==> config.mk <==
export PLATFORM = ihp-sg13g2
export DESIGN_NAME = carfield_mailbox_responder
export DESIGN_NICKNAME = d
export VERILOG_FILES = /design/src/rtl/carfield_mailbox_responder.sv
export SDC_FILE = /design/constraint.sdc
export NUM_CORES = 1
export LEC_CHECK = 0
export BUFFER_PORTS_ARGS = -buffer_cell sg13g2_buf_2
export CAP_MARGIN = 20
export CORE_MARGIN = 20
export CORE_UTILIZATION = 56
export DETAILED_ROUTE_END_ITERATION = 8
export GPL_ROUTABILITY_DRIVEN = 0
export PLACE_DENSITY = 0.85
export SYNTH_ARGS = -nofsm -noshare
export SYNTH_HDL_FRONTEND = slang
export SYNTH_SLANG_ARGS = --single-unit
export TNS_END_PERCENT = 10
==> constraint.sdc <==
create_clock -name clk_i -period 1.6 [get_ports clk_i]
set_input_delay 0 -clock clk_i [delete_from_list [all_inputs] [get_ports clk_i]]
set_output_delay 0 -clock clk_i [all_outputs]
set_load 0.1 [all_outputs]
==> src/rtl/carfield_mailbox_responder.sv <==
// Inter-domain mailbox window on RegBus: per-mailbox data words, doorbell
// status/enable, and a doorbell sequence counter, with one level IRQ each.
module carfield_mailbox_responder #(
  parameter int unsigned NumMbox   = 4,
  parameter int unsigned AddrWidth = 12
) (
  input  logic                 clk_i,
  input  logic                 rst_ni,
  input  logic                 reg_valid_i,
  input  logic                 reg_write_i,
  input  logic [AddrWidth-1:0] reg_addr_i,
  input  logic [31:0]          reg_wdata_i,
  input  logic [3:0]           reg_wstrb_i,
  output logic                 reg_ready_o,
  output logic [31:0]          reg_rdata_o,
  output logic                 reg_error_o,
  output logic [NumMbox-1:0]   irq_o
);

  localparam int unsigned IdxW = AddrWidth - 5;

  typedef enum logic {
    IDLE,
    RESP
  } state_e;

  state_e state_q, state_d;

  logic [31:0]        data0_q [NumMbox];
  logic [31:0]        data0_d [NumMbox];
  logic [31:0]        data1_q [NumMbox];
  logic [31:0]        data1_d [NumMbox];
  logic [7:0]         seq_q   [NumMbox];
  logic [7:0]         seq_d   [NumMbox];
  logic [NumMbox-1:0] status_q, status_d;
  logic [NumMbox-1:0] en_q, en_d;
  logic [31:0]        rdata_q, rdata_d;
  logic               err_q, err_d;

  logic [IdxW-1:0] idx;
  logic [2:0]      reg_sel;
  logic            decode_err;
  logic            db_hit;
  logic [31:0]     wmask;
  logic [31:0]     rd_word;

  assign idx     = reg_addr_i[AddrWidth-1:5];
  assign reg_sel = reg_addr_i[4:2];
  assign db_hit  = reg_wstrb_i[0] & reg_wdata_i[0];
  assign wmask   = {{8{reg_wstrb_i[3]}}, {8{reg_wstrb_i[2]}},
                    {8{reg_wstrb_i[1]}}, {8{reg_wstrb_i[0]}}};

  // Index compared at 32 bits so NumMbox == 2**IdxW cannot alias to zero.
  assign decode_err = (32'(idx) >= NumMbox)
                    | (reg_addr_i[1:0] != 2'b00)
                    | (reg_sel == 3'd7)
                    | (reg_write_i & ((reg_sel == 3'd4) | (reg_sel == 3'd6)));

  always_comb begin
    state_d  = state_q;
    rdata_d  = '0;
    err_d    = 1'b0;
    rd_word  = '0;
    data0_d  = data0_q;
    data1_d  = data1_q;
    seq_d    = seq_q;
    status_d = status_q;
    en_d     = en_q;
    unique case (state_q)
      IDLE: begin
        if (reg_valid_i) begin
          state_d = RESP;
          err_d   = decode_err;
          for (int unsigned i = 0; i < NumMbox; i++) begin
            if (!decode_err && (32'(idx) == i)) begin
              if (reg_write_i) begin
                case (reg_sel)
                  3'd0: data0_d[i] = (data0_q[i] & ~wmask) | (reg_wdata_i & wmask);
                  3'd1: data1_d[i] = (data1_q[i] & ~wmask) | (reg_wdata_i & wmask);
                  3'd2: if (db_hit) begin
                    status_d[i] = 1'b1;
                    seq_d[i]    = seq_q[i] + 8'd1;
                  end
                  3'd3: if (db_hit) status_d[i] = 1'b0;
                  3'd5: if (reg_wstrb_i[0]) en_d[i] = reg_wdata_i[0];
                  default: ;
                endcase
              end else begin
                case (reg_sel)
                  3'd0:    rd_word = data0_q[i];
                  3'd1:    rd_word = data1_q[i];
                  3'd4:    rd_word = {31'd0, status_q[i]};
                  3'd5:    rd_word = {31'd0, en_q[i]};
                  3'd6:    rd_word = {24'd0, seq_q[i]};
                  default: rd_word = '0;
                endcase
              end
            end
          end
          rdata_d = rd_word;
        end
      end
      RESP: state_d = IDLE;
      default: state_d = IDLE;
    endcase
  end

  always_ff @(posedge clk_i or negedge rst_ni) begin
    if (!rst_ni) begin
      state_q  <= IDLE;
      rdata_q  <= '0;
      err_q    <= 1'b0;
      status_q <= '0;
      en_q     <= '0;
      for (int unsigned i = 0; i < NumMbox; i++) begin
        data0_q[i] <= '0;
        data1_q[i] <= '0;
        seq_q[i]   <= '0;
      end
    end else begin
      state_q  <= state_d;
      rdata_q  <= rdata_d;
      err_q    <= err_d;
      status_q <= status_d;
      en_q     <= en_d;
      data0_q  <= data0_d;
      data1_q  <= data1_d;
      seq_q    <= seq_d;
    end
  end

  // Response flops hold zero outside RESP, so no output gating is needed.
  assign reg_ready_o = (state_q == RESP);
  assign reg_rdata_o = rdata_q;
  assign reg_error_o = err_q;
  assign irq_o       = status_q & en_q;

endmodule

==> results.md, run 1 <==
* Max-slew headroom at 0.810
* Diode count at 0
* Clock Root Buffer: buf_8
* Clk pwr share at 0.380
* Hold Slack at between 30 and 40 ps
* Cell area after synthesis at around 28000 um^2
* Mapped Nets at 1251
* Critical Path End Type: register
* Slowest CP cell: dfrbpq_1
* CP Cell Sequence: nand3b_1 > a21oi_2 > nand4_1 > buf_2 > nor2_1 > buf_2 > mux2_1
* Mapped Avg Cell Area at 23.2 um^2
* Area Growth Syn to Fin at 15.0%
* Clock buffer depth at 3
* Sw frac at 0.145
* CP Data Arrival Time at 1690 ps
* Netlist cell types at 31
* IO buf count at 89
* Routed len/inst at 38.1 um
* First-pass GRT wire length at about 82000 um
* DIE AREA at 69200 um^2
* All-Layer GR Usage at 0.103
* Post-route setup slack at 97.7 ps
* Status: finished clean
* TritonCTS Buffers at 51
* # IOs at 90
* Setup_tns at 0 ps
* Initial antenna violation count at 0
* # DRC at 0
* DRT antenna net count at 0
* Crit-path most repeated cell: buf_2
* Worst Tran Pin Value at 477 ps
* Final non-filler cell total at 1432
* Req. time, crit path at 1790 ps
* Final Hold Viols at 0
* Initial DRC Count at approximately 750
* Worst skew pair latency at between 300 and 400 ps
* Syn Inst Count at between 1k and 1.5k
* Pint at 16.2 mW
* Reg power frac at 0.589
* Max-fanout violation count at 0
* Detail Placement HPWL at 38900 um
* Final worst path period share at 0.939
* Switch Pwr at 2.75 mW
* Gate power share at 0.031
* Worst clock skew at between 5 and 6 ps
* Simple-gate share of the synthesized area at 0.0671
* Clock Sinks at 330
* Layout net count at about 1.5k
* Max FO, Critical Path at 8
* Die W at 263 um
* Pwr Density at 593 nW/um^2
* Leak at 1300 nW
* Die Ht at 263 um
* Share of cells above drive strength 1 at 0.145
* Max Freq at around 0.67 GHz
* Detailed-route wire length at ~55000 um
* Initial Utilization at 0.570
* Total gr overflow at 0
* Syn. warnings at 1
* CTS tree: built
* Largest net degree at the start of global routing at 9
* Share of the yosys chip area belonging to registers at 0.581
* Setup Viol. Count Final at 0
* H-tree Lvls at 3
* Crit start category: register
* XOR/XNOR Fraction of Synth Area at 0.0167
* Core Area at approximately 50000 um^2
* Placement Setup Slack at -69.0 ps
* DR pass1 iterations at 4
* Post-route minimum period at 1500 ps
* Placed cell count at 1339
* Max incr delay on CP at approximately 210 ps
* DR vias/cell at 7.28
* Clock-pin slew on the worst setup and hold paths at 30 ps
* Mux contribution to synthesized area at 0.245
* Tap cell count at 0
* Largest family of logic cells by synthesized area: multiplexers
* Worst min-delay path class: input port to register
* Complex-gate fraction of the synthesized area at 0.0507
* Worst vdd ir at 5.58 mV
* Vias in the first global route at 10.9k
* Synth Register Bits at 330
* Max Slew Vio Count at 0
* Max Cap Violations at 0
* CP Class: register to register
* Num rows at 58
* Vias at roughly 10k
-- Yosys cell counts, drive strengths merged --
cell	instances	area (um^2)
buf	127	1080
o21ai	7	63.5
inv	6	32.7
nand2b	11	99.8
a21o	1	12.7
nand2	25	181
a22oi	65	705
nand3	25	227
or4	3	43.5
xor2	4	58.1
mux2	357	6480
nor2b	9	81.6
dfrbpq	330	16200
nor2	53	385
or2	6	54.4
mux4	9	343
nor4	4	76.2
nand3b	2	25.4
a221oi	13	189
xnor2	28	406
and3	9	114
nor3	10	112
nand4	23	250
and2	24	218
a21oi	48	441
-- flip-flops by register name, summed over array words and instances, names as in the netlist --
register     cells
reg_ready_o      1
seq_q           32
status_q         4
data1_q        128
data0_q        128
en_q             4
reg_error_o      1
reg_rdata_o     32
-- through the flow --
step                       util  area (um^2)  power [mW]
after floorplan               -        27800        11.5
after global placement    0.593        29000        11.8
after detailed placement  0.594        29000        11.8
after CTS                 0.655        32000        19.0
after global routing      0.656        32000        19.3
final                     0.656        32000        19.0
-- power by group through the flow --
stage | Clock [mW] | Sequential, mW | Combinational (mW)
2_1_floorplan | 0 | 11.3 | 0.249
3_3_place_gp | 0 | 11.3 | 0.515
3_5_place_dp | 0 | 11.3 | 0.528
4_1_cts | 7.23 | 11.2 | 0.585
5_1_grt | 7.51 | 11.2 | 0.632
6_report | 7.22 | 11.2 | 0.590
-- placed cells by master (no fill, tap or decap), types with 11 or more instances in the layout --
cell           count
nand4_1           23
xnor2_1           28
a22oi_1           65
a221oi_1          13
buf_16            49
a21oi_1           47
buf_8             12
buf_2            129
dfrbpq_1         330
nand3_1           25
nand2_1           25
mux2_1           357
dlygate4sd3_1     33
nor2_1            52
buf_1            131
nand2b_1          11
and2_1            24
-- repair_timing --
| item | 4_1_cts | 5_1_grt |
|---|---|---|
| hold endpoints to repair | 250 | 0 |
| endpoints found under the setup margin | 0 | 112 |
| setup buffers | 0 | 2 |
| hold buffers | 33 | 0 |
| resized for setup | 0 | 13 |
-- worst paths after layout --
path,cells after the start,start,to,slack [ps]
setup / recovery,7,reg_ready_o$_DFF_PN0_,data0_q[29]$_DFFE_PN0P_,100
hold / removal,3,reg_addr_i[2],status_q[0]$_DFFE_PN0P_,40
setup reg to reg,7,reg_ready_o$_DFF_PN0_,data0_q[29]$_DFFE_PN0P_,100
hold reg to reg,1,seq_q[23]$_DFFE_PN0P_,seq_q[23]$_DFFE_PN0P_,280
max in group asynchronous,5,rst_ni,seq_q[5]$_DFFE_PN0P_,730
min in group asynchronous,2,rst_ni,data0_q[13]$_DFFE_PN0P_,110
-- routing by layer --
metal	vias up	GRT usage	wire, um	part of all wire
Metal2	5025	0.265	28200	0.52
Metal3	371	0.155	23200	0.42
Metal4	0	0.00465	3180	0.058
Metal5	-	0	0	0
Metal1	5027	-	-	-
-- cell families (layout without fill, tap and decap cells) --
family	Yosys count	in the layout
flip-flops	330	330
XOR/XNOR	32	32
multiplexers	366	366
AND/OR/NAND/NOR	204	204
AO/OA/AOI/OAI	134	134
buffers and inverters	133	366
-- final cells by class --
type	instances	area [um^2]
multi-input combinational	736	10600
sequential	330	16200
clock buffer	58	2430
fill	2086	16800
inverter	6	32.7
timing repair buffer	302	2820
-- worst max-delay path, delay by kind of cell, from the launching register on --
kind	cells	cell delay, ps
mux	1	200
buf+inv	2	320
simple gates	3	430
compound gates	1	200
flops	1	210
(Power assumes the default switching activity.)
==> run 2: changes to the inputs <==
- ABC_AREA: not set -> 1
==> run 2 against run 1 <==
Effect of this change: core utilization increased by 0.12 points; critical path depth stayed put; sequential share of layout area is 1.6 points lower; clock skew rose by 3.4 ps; non-clock buffer count increased by 83; synthesized cell count increased by 51%; fmax rose by 3.6%; power is 1.2% lower; critical path type unchanged.
==> results.md, run 2 <==
* Critical Path End Type: register
* Setup slack, reg-to-reg at 150 ps (+50 ps)
* Synth Register Bits at 330 (unchanged)
* Syn Inst Count at 1807 (+51%)
* Vias at 13.9k (+33%)
* Area Growth Syn to Fin at 15.8%
* Tap cell count at 0 (unchanged)
* Syn. warnings at 1 (unchanged)
* Post-layout util at 0.657 (+0.00117)
* DR pass1 iterations at 5 (+1)
* Max-fanout violation count at 0 (unchanged)
* CP Data Arrival Time at 1630 ps (-60 ps)
* Hold Path Depth at 3 (unchanged)
* Die W at 266 um (+1.1%)
* CP Class: register to register
* Worst hold path endpoint: data1_q[75]$_DFFE_PN0P_
* All-Layer GR Usage at 0.108 (+0.00530)
* # DRC at 0 (unchanged)
* Max Cap Violations at 0 (unchanged)
* Vias in the first global route at 13.5k (+24%)
* DRT antenna net count at 0 (unchanged)
* Hold Slack at 20.7 ps (-16.2 ps)
* Die Ht at 266 um (+1.1%)
* Max-slew headroom at 0.861 (+0.0509)
* Most frequent cells in the layout: 531 x nand2_1, 330 x dfrbpq_1, 285 x o21ai_1, 213 x buf_1, 165 x nand3_1
* Mapped Avg Cell Area at 15.8 um^2 (-32%)
* Reg2Reg Depth at 7 (unchanged)
* Routed len/inst at 28.1 um (-26%)
* Clock buffer depth at 3 (unchanged)
* Initial DRC Count at 796 (+6.7%)
* Max Slew Vio Count at 0 (unchanged)
* Netlist cell types at 24 (-23%)
* Synth top area cells: dfrbpq_1 57%, nand2_1 14%, o21ai_1 9.1%, nand3_1 5.2%, a22oi_1 2.5%
* CP Cell Sequence: nor2_1 > nand2_2 > nor2_2 > buf_1 > nand3_1 > buf_2 > o21ai_1
* Dominant cell type by area after synthesis: dfrbpq_1
* Hold path startpoint: reg_wdata_i[11]
* Worst skew pair latency at 320 ps (about the same)
* Layout net count at 2153 (+46%)
* Share of the yosys chip area belonging to registers at 0.566 (-0.0142)
* Top-area cell type share of the netlist area at 0.566 (-0.0142)
* Worst clock skew at 9.20 ps (+3.37 ps)
* Most numerous cell in the Yosys netlist: nand2_1
* Largest delay share family, worst path: simple AND/OR/NAND/NOR gates
* RSZ-0062 raised after global routing: false
* Synth Flop Type: dfrbpq_1
* Initial antenna violation count at 0 (unchanged)
* Metal2 WL at 30100 um (+6.5%)
* Crit start category: register
* CTS tree: built
* IO buf count at 89 (unchanged)
* Max incr delay on CP at 240 ps (+30 ps)
* Clock-pin slew on the worst setup and hold paths at 30 ps (about the same)
* Post-route minimum period at 1450 ps (-52.1 ps)
* Commonest non-fill, non-tap cell in the layout: nand2_1
* H-tree Lvls at 3 (unchanged)
* DR vias/cell at 6.59 (-9.5%)
* # IOs at 90 (unchanged)
* Metal3 Wirelength at 25000 um (+8.1%)
* Cell area after synthesis at 28500 um^2 (+2.5%)
* Core Area at 50300 um^2 (+3.0%)
* Mapped Nets at 1859 (+49%)
* Max Freq at 0.690 GHz (+3.6%)
* Worst min-delay path class: input port to register
* Worst Tran Pin Value at 350 ps (-128 ps)
* Largest net degree at the start of global routing at 9 (unchanged)
* Status: finished clean
* Post-synth top cells: 532 x nand2_1, 330 x dfrbpq_1, 285 x o21ai_1
* WP buf/inv at 2 (unchanged)
* Final worst path period share at 0.906 (-0.0326)
* Largest registers: data0_q x128, data1_q x128
* RR Startpoint: reg_ready_o$_DFF_PN0_
* Initial Utilization at 0.567 (-0.00298)
* Num rows at 59 (+1.7%)
* Max FO, Critical Path at 8 (unchanged)
* Setup Viol. Count Final at 0 (unchanged)
* Diode count at 0 (unchanged)
* Share of cells above drive strength 1 at 0.110 (-0.0349)
* Detail Placement HPWL at 44100 um (+13%)
* Slowest CP cell: nand3_1
* DIE AREA at 70600 um^2 (+2.1%)
* Clock Root Buffer: buf_8
* Total gr overflow at 0 (unchanged)
* First-pass GRT wire length at 91300 um (+11%)
* Detailed-route wire length at 59100 um (+8.3%)
* Clock Sinks at 330 (unchanged)
* WL Metal4 at 3930 um (+23%)
* Worst vdd ir at 13.0 mV (+130%)
* TritonCTS Buffers at 51 (unchanged)
* FF-to-FF End: data1_q[110]$_DFFE_PN0P_
* Pwr Density at 567 nW/um^2 (-4.3%)
* Req. time, crit path at 1780 ps (about the same)
* Leak at 1320 nW (+1.2%)
* Final Hold Viols at 0 (unchanged)
[run 2: changes by cell type after synthesis, sizes merged, moves of 22 or more]
cell   change
a21oi     -38
and2      -22
inv       +63
mux2     -357
nand2    +512
nand3    +140
nand4     -22
nor2      +47
nor2b     +40
o21ai    +278
[run 2: routing by layer]
metal | global-route usage | part of all wire
Metal3 | 0.164 | 0.42
Metal4 | 0.00800 | 0.066
Metal2 | 0.272 | 0.51
Metal5 | 0 | 0.0012
[run 2: worst min-delay path: stages]
cell	delay [ps]
buf_2	60
inv_1	140
o21ai_1	100
[run 2: what timing repair did]
| action | 4_1_cts | 5_1_grt |
|---|---|---|
| endpoints found under the hold margin | 61 | 0 |
| setup buffers | 0 | 3 |
| hold buffers | 17 | 0 |
| resized for setup | 0 | 1 |
| endpoints found under the setup margin | 0 | 46 |
[run 2: area by class of cell]
type                    instances  area (um^2)
inverters                      69          377
multi-input cells            1264        10700
repair buffers                385         3380
clock buffers                  58         2430
flip-flops and latches        330        16200
fillers                      2265        17300
[run 2: through the flow]
| step | instance area, um^2 | TNS, ps | std cells | setup slack, ps | total power, mW |
|---|---|---|---|---|---|
| floorplan | 28500 | 0 | 1807 | 160 | 11.3 |
| global placement | 30300 | 0 | 2028 | 1.78 | 11.6 |
| detailed placement | 30300 | -5.31 | 2028 | -4.78 | 11.6 |
| CTS | 33000 | 0 | 2103 | 42.4 | 18.8 |
| global route | 33100 | 0 | 2106 | 26.6 | 19.1 |
| finish | 33100 | 0 | 2106 | 150 | 18.8 |
[run 2: cells by family (layout without fill, tap and decap cells)]
| group | count (synthesis) | count (layout) | synth area share |
|---|---|---|---|
| AOI/OAI and AO/OA | 366 | 366 | 0.121 |
| xor gates and xnor gates | 32 | 32 | 0.0163 |
| buffers and inverters | 213 | 512 | 0.0589 |
| DFF | 330 | 330 | 0.566 |
| and+or+nand+nor | 866 | 866 | 0.237 |
[run 2: how the worst max path moves through the flow]
| stage | cells past startpoint | from | slack (ps) | endpoint |
|---|---|---|---|---|
| after CTS | 8 | reg_ready_o$_DFF_PN0_ | 40 | data0_q[121]$_DFFE_PN0P_ |
| after floorplan | 8 | reg_ready_o$_DFF_PN0_ | 160 | seq_q[24]$_DFFE_PN0P_ |
| final | 7 | reg_ready_o$_DFF_PN0_ | 150 | data1_q[110]$_DFFE_PN0P_ |
| after global routing | 9 | reg_ready_o$_DFF_PN0_ | 30 | seq_q[15]$_DFFE_PN0P_ |
| after global placement | 10 | reg_addr_i[0] | 2 | data0_q[121]$_DFFE_PN0P_ |
| after detailed placement | 10 | reg_addr_i[0] | -5 | data0_q[123]$_DFFE_PN0P_ |
[run 2: report_power, final]
part	switching (mW)	internal [mW]
Clock	2.38	4.83
Sequential	0.00103	11.1
Combinational	0.326	0.130
